===== src/rtl/alarme_controle.sv =====
// alarme_controle: sequential arm/disarm controller downstream of the
// combinational alarme detector. Adds an entry-delay countdown, a timed siren
// with re-trigger while the alarm condition persists, and a saturating count
// of siren triggers.
//
// Ports:
//   clk       in   rising-edge system clock
//   rst       in   asynchronous reset, active-high
//   arm       in   arm request (level)
//   disarm    in   disarm request (level), overrides everything but rst
//   A         in   alarm condition from alarme, synchronous to clk
//   siren     out  siren drive (state == DISPARO)
//   armed     out  high in every state except DESARMADO
//   pending   out  high during the entry delay (ESPERA)
//   arm_fail  out  registered one-cycle pulse when an arm request is refused
//   state     out  current state encoding
//   eventos   out  siren trigger count, saturating at 15
module alarme_controle #(
   parameter int unsigned ENTRY_DELAY = 4,
   parameter int unsigned SIREN_TIME  = 6,
   parameter int unsigned CNT_W       = 8
) (
   input  logic       clk,
   input  logic       rst,
   input  logic       arm,
   input  logic       disarm,
   input  logic       A,
   output logic       siren,
   output logic       armed,
   output logic       pending,
   output logic       arm_fail,
   output logic [1:0] state,
   output logic [3:0] eventos
);

   localparam int unsigned EVT_W = 4;

   typedef enum logic [1:0] {
      DESARMADO = 2'd0,
      ARMADO    = 2'd1,
      ESPERA    = 2'd2,
      DISPARO   = 2'd3
   } state_t;

   localparam logic [CNT_W-1:0] DELAY_LOAD = CNT_W'(ENTRY_DELAY - 1);
   localparam logic [CNT_W-1:0] SIREN_LOAD = CNT_W'(SIREN_TIME - 1);
   localparam logic [EVT_W-1:0] EVT_MAX    = '1;

   state_t           state_q, state_d;
   logic [CNT_W-1:0] cnt_q, cnt_d;
   logic [EVT_W-1:0] evt_q, evt_d;
   logic             arm_fail_q, arm_fail_d;

   // State, shared down-counter, event counter and refusal pulse registers
   always_ff @(posedge clk or posedge rst) begin
      if (rst) begin
         state_q    <= DESARMADO;
         cnt_q      <= '0;
         evt_q      <= '0;
         arm_fail_q <= 1'b0;
      end else begin
         state_q    <= state_d;
         cnt_q      <= cnt_d;
         evt_q      <= evt_d;
         arm_fail_q <= arm_fail_d;
      end
   end

   // Next-state logic; disarm has priority over every other request
   always_comb begin
      state_d    = state_q;
      cnt_d      = cnt_q;
      evt_d      = evt_q;
      arm_fail_d = 1'b0;

      if (disarm) begin
         state_d = DESARMADO;
         cnt_d   = '0;
      end else begin
         case (state_q)
            DESARMADO: begin
               // Arming is refused while the alarm condition is present
               if (arm) begin
                  if (A) arm_fail_d = 1'b1;
                  else   state_d    = ARMADO;
               end
            end
            ARMADO: begin
               if (A) begin
                  state_d = ESPERA;
                  cnt_d   = DELAY_LOAD;
               end
            end
            ESPERA: begin
               // A dropping does not cancel the delay; only disarm does
               if (cnt_q != '0) begin
                  cnt_d = cnt_q - CNT_W'(1);
               end else begin
                  state_d = DISPARO;
                  cnt_d   = SIREN_LOAD;
                  if (evt_q != EVT_MAX) evt_d = evt_q + EVT_W'(1);
               end
            end
            DISPARO: begin
               // A still high at end of burst re-arms the siren without a new event
               if (cnt_q != '0)  cnt_d   = cnt_q - CNT_W'(1);
               else if (A)       cnt_d   = SIREN_LOAD;
               else              state_d = ARMADO;
            end
            default: begin
               state_d = DESARMADO;
               cnt_d   = '0;
            end
         endcase
      end
   end

   // Moore outputs decoded from the state register
   assign siren    = (state_q == DISPARO);
   assign armed    = (state_q != DESARMADO);
   assign pending  = (state_q == ESPERA);
   assign arm_fail = arm_fail_q;
   assign state    = state_q;
   assign eventos  = evt_q;

endmodule


===== config.mk =====
export PLATFORM = asap7
export DESIGN_NAME = alarme_controle
export DESIGN_NICKNAME = d
export VERILOG_FILES = /design/src/rtl/alarme_controle.sv
export SDC_FILE = /design/constraint.sdc
export NUM_CORES = 1
export LEC_CHECK = 0
export BUFFER_PORTS_ARGS = -buffer_cell BUFx4_ASAP7_75t_R
export CORE_MARGIN = 1
export CORE_UTILIZATION = 40
export CORNER = BC
export DETAILED_ROUTE_END_ITERATION = 10
export PLACE_DENSITY = 0.68
export RECOVER_POWER = 25
export SLEW_MARGIN = 25
export SYNTH_ARGS = -nofsm -noshare
export SYNTH_HDL_FRONTEND = slang
export SYNTH_SLANG_ARGS = --single-unit

===== constraint.sdc =====
# times in ps, capacitances in fF
create_clock -name clk -period 440 [get_ports clk]
set_input_delay 66 -clock clk [delete_from_list [all_inputs] [get_ports clk]]
set_output_delay 66 -clock clk [all_outputs]
set_load 5 [all_outputs]

Yosys cells after proc, flatten, opt, wreduce, memory -nomap -nowiden
Cells that the tools add are included.
W data, S select, Z words.

word-level totals
  bits of input ports = 5
  word-level logic and storage cells = 41
  register bits = 15
  output and inout port bits = 10

operators by class
  add/sub/neg operators = 2
  bitwise gates (word level) = 2
  reductions and logical operators = 7
  equality and inequality tests = 9
  mux-type cells = 17

operator list
  kind                   count
  $mux W8                5
  $pmux W8 S3            1
  $mux W2                6
  $ne A3 B3 Y1 const B   4
  $pmux W2 S4            1
  $reduce_and A4 Y1      2
  $reduce_bool A8 Y1     1
  $sub A8 B1 Y8 const B  1
  $add A4 B1 Y4 const B  1
  $eq A2 B2 Y1 const B   2
  $mux W1                4
  $ne A4 B3 Y1 const B   1
  $ne A4 B4 Y1 const B   1
  $reduce_bool A4 Y1     1
  $reduce_and A3 Y1      1
  $eq A2 B1 Y1 const B   1
  $logic_not A2 Y1       1
  $not A1 Y1             2
  $reduce_bool A2 Y1     1

Longest topological paths before layout
Gate-level depths: netlist (run 1).

  depth in word-level cells = 4
  mapped depth = 5
  depth with buffers taken out = 4

Worst setup path before layout (run 1)
No wires, ideal clock.

  path type = reg-to-output
  start point = register state_q[1], in the netlist state[1]
  end point = output port pending
  cell stages (with the launch flop) = 4
  setup slack = 240.8 ps
  path buffers = 1
  arrival = 133.2 ps
  required time = 374.0 ps
  cell sequence = DFFASRHQNx1 > BUFx2 > INVx1 > AND2x2

on the way
  word-level cells in the longest chain between the ends = 1

RTL lines
  element                 RTL line  text
  from (decl)             49        state_t state_q, state_d;
  from (signal assigned)  62        state_q <= state_d;
  $eq A2 B2 Y1            121       assign pending = (state_q == ESPERA);
  to (decl)               30        output logic pending,

Every way passes these cells.

Final worst setup path (run 1)
Ends and elaborated chain as after synthesis.

==> results_dict.tcl, run 1 <==
set metrics [dict create \
    num_antenna_cells 0 \
    h-tree-depth 1 \
    area_delta_synth_final_pct 25.4 \
    crit_type "reg -> out" \
    ir_drop_v 0.00505 \
    grt_max_degree 16 \
    rows 21 \
    postCtsSetupRepairBufs 0 \
    place.gp.congestion 0.489 \
    grt_setup_unrepaired "false" \
    synth.yosys.seq_area_share_pct 42.2 \
    grt_overflow_total 0 \
    switching_share_pct 41.6 \
    finClkSkew_ps 2.97 \
    clk_latency_ps 32 \
    fmax_mhz 4200 \
    hpwlAfterDp_um 169 \
    drt-initial-drc-count 17 \
    vias 929 \
    fp.dieW_um 7.81 \
    ys.flop_type "DFFASRHQNx1" \
    grt_pass1_wl_um 382 \
    r2r_end "eventos[1]$_DFFE_PP0P_" \
    final_cell_mix "DFFASRHQNx1 (15), TIEHIx1 (15), INVx1 (14), BUFx4 (14), NAND2x1 (7)" \
    power_frac_seq_pct 33.8 \
    hold_path.class "reg -> reg" \
    fp.dieH_um 7.81 \
    path_clk_slew_ps 22 \
    layout-drive-gt1-share_pct 35.5 \
    p_sw_mw 0.0913 \
    cts.sinks 15 \
    end_kind "primary output" \
    maxSlewHeadroom_pct 70.6 \
    synthSimpleGateAreaFrac_pct 27.5 \
    power.total_mw 0.219 \
    cts_buffers 3 \
    critPathArrivalTime_ps 172 \
    post-route-min-period_ps 238 \
    wirelength_um 223 \
    wl_m4_um 15 \
    ys_types 25 \
    synth-xor-area-share_pct 0 \
    final_util_pct 51.6 \
    cts_tree "built" \
    hold_viol_final 0 \
    holdPathStages 1 \
    timing.rr.start "state[1]$_DFFE_PP0P_" \
    min_to "cnt_q[7]$_DFFE_PP0P_" \
    min_from "cnt_q[7]$_DFFE_PP0P_" \
    wl_m3_um 111 \
    fin_crit_sh_pct 54.1 \
    syn_area_um2 13.5 \
    reg2regPathDepth 4 \
    status "completed" \
    port_buffers 14 \
    synth-seq-cells 15 \
    via_per_inst 5.70 \
    final.setup.tns_ps 0 \
    start_kind "flip-flop" \
    cts_resized 0 \
    drc 0 \
    cp-startpoint "state[1]$_DFFE_PP0P_" \
    async_reset_ff_share_pct 100 \
    synthCells 92 \
    fp.coreArea_um2 32.8 \
    dr.pass1.iters 3 \
    yosysWarnings 1 \
    wl_m2_um 88 \
    p_per_area_nw_per_um2 13000 \
    synth_comb_area_leader "simple AND/OR/NAND/NOR gates" \
    start_util_pct 41.2 \
    clockRootBuffer "BUFx2" \
    synth_compound_area_share_pct 22.9 \
    wl_per_cell_um 1.37 \
    p_leak_nw 7.69 \
    grt_pass1_vias 879 \
    pwr-share-comb_pct 47.1 \
    die-area_um2 60.9 \
    intPower_mw 0.128 \
    critPathMaxFanout 15 \
    required_ps 374 \
    cap_violations 0 \
    holdBufCountCts 0 \
    clock_path_buffers 2 \
    antenna_left 0 \
    syn_avg_cell_area_um2 0.147 \
    worstMarginPinSlew_ps 94.0 \
    finalMaxSlewViolations 0 \
    regToRegSetupSlack_ps 248 \
    nets 127 \
    ios 15 \
    synth_fa_ha_area_share_pct 0 \
    setup_viol 0 \
    grt_use_total_pct 4.94 \
    clkPwrFrac_pct 19.1 \
]
power groups by stage:
stage / registers (mW) / logic, mW / clock network (mW)
final: 0.0742 / 0.103 / 0.0418
after global routing: 0.0753 / 0.108 / 0.0440
after CTS: 0.0742 / 0.104 / 0.0428
after detailed placement: 0.0755 / 0.104 / 0
after global placement: 0.0755 / 0.103 / 0
after floorplan: 0.0715 / 0.0868 / 0
cell usage after synthesis (all sizes together), types with 3 or more instances:
cell	count	area, um2
BUF	3	0.292
AND5	5	1.11
NOR2	5	0.437
NAND2	7	0.612
AND3	5	0.467
OR2	5	0.437
AOI21	4	0.467
AO221	5	0.787
INV	15	0.671
DFFASRHQN	15	5.69
AND2	4	0.350
OA21	6	0.612
cells by family (layout without fill, tap and decap cells):
logic type,count (synthesis),count (layout)
AND/OR/NAND/NOR,34,34
AO/OA/AOI/OAI,24,24
buffers and inverters,18,33
flip-flops,15,15
other,1,15
worst max-delay path, stage by stage, from the launching register on:
cell and delay (ps):
DFFASRHQNx1 81, INVx1 19, AND2x2 18, BUFx4 21
per-stage QoR:
stage	setup slack (ps)	cell area [um2]	instances	hold slack [ps]
detailed placement	241	16.5	159	39.3
global placement	243	16.5	159	38.4
floorplan	241	14.1	106	37.2
CTS	202	16.9	163	39.4
global route	196	16.9	163	39.9
finish	202	16.9	163	38.8
worst max-delay path by stage:
stage	depth (start not counted)	slack, ps	endpoint
global route	3	196	pending
detailed placement	3	241	pending
global placement	3	243	pending
finish	3	202	pending
floorplan	3	241	pending
CTS	3	202	pending
area by class of cell:
type / count / area, um2
fill: 166 / 15.8
multi-input combinational: 58 / 6.79
inverter: 15 / 0.671
tap: 42 / 1.22
clock buffer: 4 / 0.452
timing repair buffer: 14 / 1.43
tie: 15 / 0.656
sequential: 15 / 5.69
per-layer routing:
metal,track usage [%],share of wire (%),vias up
M1,-,-,367
M3,9.48,50,43
M5,2.52,3.6,0
M4,1.53,6.7,11
M7,0,0,-
M6,0,0,0
M2,10.9,39,508
sequential cells by signal, indices dropped and copies added, names as in the netlist:
| signal | cells |
|---|---|
| cnt_q | 8 |
| eventos | 4 |
| state | 2 |
| arm_fail | 1 |
No activity file was read; power rests on OpenSTA's default activity.
==> run 2, diff against run 1 <==
==> constraint.sdc (replaced) <==
# times in ps, capacitances in fF
create_clock -name clk -period 230 [get_ports clk]
set_input_delay 34.5 -clock clk [delete_from_list [all_inputs] [get_ports clk]]
set_output_delay 34.5 -clock clk [all_outputs]
set_load 5 [all_outputs]
==> results_dict.tcl, run 2 (same netlist as run 1, synthesis figures left out) <==
set metrics [dict create \
    start_kind "flip-flop" \
    fp.dieH_um 7.81 \
    port_buffers 14 \
    cts.sinks 15 \
    start_util_pct 41.2 \
    switching_share_pct 43.9 \
    num_antenna_cells 0 \
    maxSlewHeadroom_pct 71.8 \
    cts_resized 0 \
    power_frac_seq_pct 35.6 \
    worstMarginPinSlew_ps 90.2 \
    die-area_um2 60.9 \
    ir_drop_v 0.0100 \
    clockRootBuffer "BUFx2" \
    rows 21 \
    regMostFlops "cnt_q" \
    finClkSkew_ps 2.49 \
    p_sw_mw 0.174 \
    path_clk_slew_ps 20 \
    largest_register_ffs 8 \
    drc 0 \
    setup_viol 0 \
    final_cell_mix "DFFASRHQNx1 (15), TIEHIx1 (15), INVx1 (14), BUFx4 (14), NAND2x1 (7)" \
    drt-initial-drc-count 29 \
    layout-drive-gt1-share_pct 36.1 \
    clock_path_buffers 2 \
    holdBufCountCts 0 \
    cap_violations 0 \
    nets 128 \
    fmax_mhz 4910 \
    grt_setup_unrepaired "false" \
    vias 934 \
    worst_slack_ps 26.4 \
    grt_pass1_wl_um 393 \
    reg2regPathDepth 4 \
    dr.pass1.iters 4 \
    h-tree-depth 1 \
    hpwlAfterDp_um 184 \
    wl_per_cell_um 1.42 \
    fp.coreArea_um2 32.8 \
    pwr-share-comb_pct 50.7 \
    fin_crit_sh_pct 88.5 \
    wirelength_um 233 \
    via_per_inst 5.70 \
    status "completed" \
    critPathArrivalTime_ps 169 \
    cp-endpoint "pending" \
    grt_use_total_pct 5.21 \
    r2r_end "cnt_q[4]$_DFFE_PP0P_" \
    p_leak_nw 7.58 \
    critPathMaxFanout 10 \
    p_per_area_nw_per_um2 23500 \
    timing.rr.start "cnt_q[0]$_DFFE_PP0P_" \
    final.setup.tns_ps 0 \
    grt_max_degree 16 \
    post-route-min-period_ps 204 \
    crit_type "reg -> out" \
    cp-startpoint "state[1]$_DFFE_PP0P_" \
    postCtsSetupRepairBufs 0 \
    holdPathStages 2 \
    cts_tree "built" \
    finalMaxSlewViolations 0 \
    clkPwrFrac_pct 13.8 \
    cts_buffers 3 \
    end_kind "primary output" \
    hold_path.class "in -> reg" \
    grt_overflow_total 0 \
    hold_viol_final 0 \
    antenna_left 0 \
    regToRegSetupSlack_ps 48 \
    area_delta_synth_final_pct 24.9 \
    clk_latency_ps 32 \
    fp.dieW_um 7.81 \
    required_ps 196 \
    ios 15 \
    place.gp.congestion 0.491 \
    dp_slack_ps 50.6 \
    intPower_mw 0.222 \
    grt_pass1_vias 903 \
]
==> run 2: cell count changes in the layout (fill, tap and decap cells not counted), sizes merged <==
cell  delta
BUF      +1
==> run 2: area by class of cell <==
cell class | instances | area [um2]
multi-input combinational | 58 | 6.79
timing repair buffer | 15 | 1.52
inverter | 15 | 0.671
tie | 15 | 0.656
tap | 42 | 1.22
fill | 165 | 15.9
sequential | 15 | 5.69
clock buffer | 4 | 0.292
==> run 2: per-layer routing <==
layer,wire [um],GRT usage [%]
M2,86,10.6
M3,117,10.6
M4,16,1.60
M5,13,2.88
M6,0,0
M7,0,0
==> run 2: how the worst min path moves through the flow <==
stage,to,startpoint
after floorplan,state[0]$_DFFE_PP0P_,disarm
after global placement,cnt_q[7]$_DFFE_PP0P_,cnt_q[7]$_DFFE_PP0P_
after detailed placement,cnt_q[7]$_DFFE_PP0P_,cnt_q[7]$_DFFE_PP0P_
after CTS,state[0]$_DFFE_PP0P_,disarm
after global routing,state[0]$_DFFE_PP0P_,disarm
final,state[0]$_DFFE_PP0P_,disarm
==> run 2: metrics by stage <==
step / instances / hold WS (ps) / power, mW / util, % / area (um2)
final: 164 / 15.7 / 0.396 / 51.4 / 16.8
after detailed placement: 160 / 39.2 / 0.344 / 50.5 / 16.5
after global routing: 164 / 15.4 / 0.410 / 51.4 / 16.8
after CTS: 164 / 15.4 / 0.398 / 51.4 / 16.8
after global placement: 160 / 38.8 / 0.341 / 50.5 / 16.5
after floorplan: 106 / 30.5 / 0.303 / - / 14.1
==> run 2: power by group through the flow <==
stage | combinational [mW] | clock, mW | sequential, mW
2_1_floorplan | 0.166 | 0 | 0.137
3_3_place_gp | 0.199 | 0 | 0.142
3_5_place_dp | 0.201 | 0 | 0.143
4_1_cts | 0.201 | 0.0562 | 0.141
5_1_grt | 0.208 | 0.0596 | 0.142
6_report | 0.200 | 0.0545 | 0.141
==> run 2: worst max-delay path: stages (launching register included) <==
cell	delay (ps)
DFFASRHQNx1	61
BUFx3	29
INVx1	11
AND2x2	15
BUFx4	21
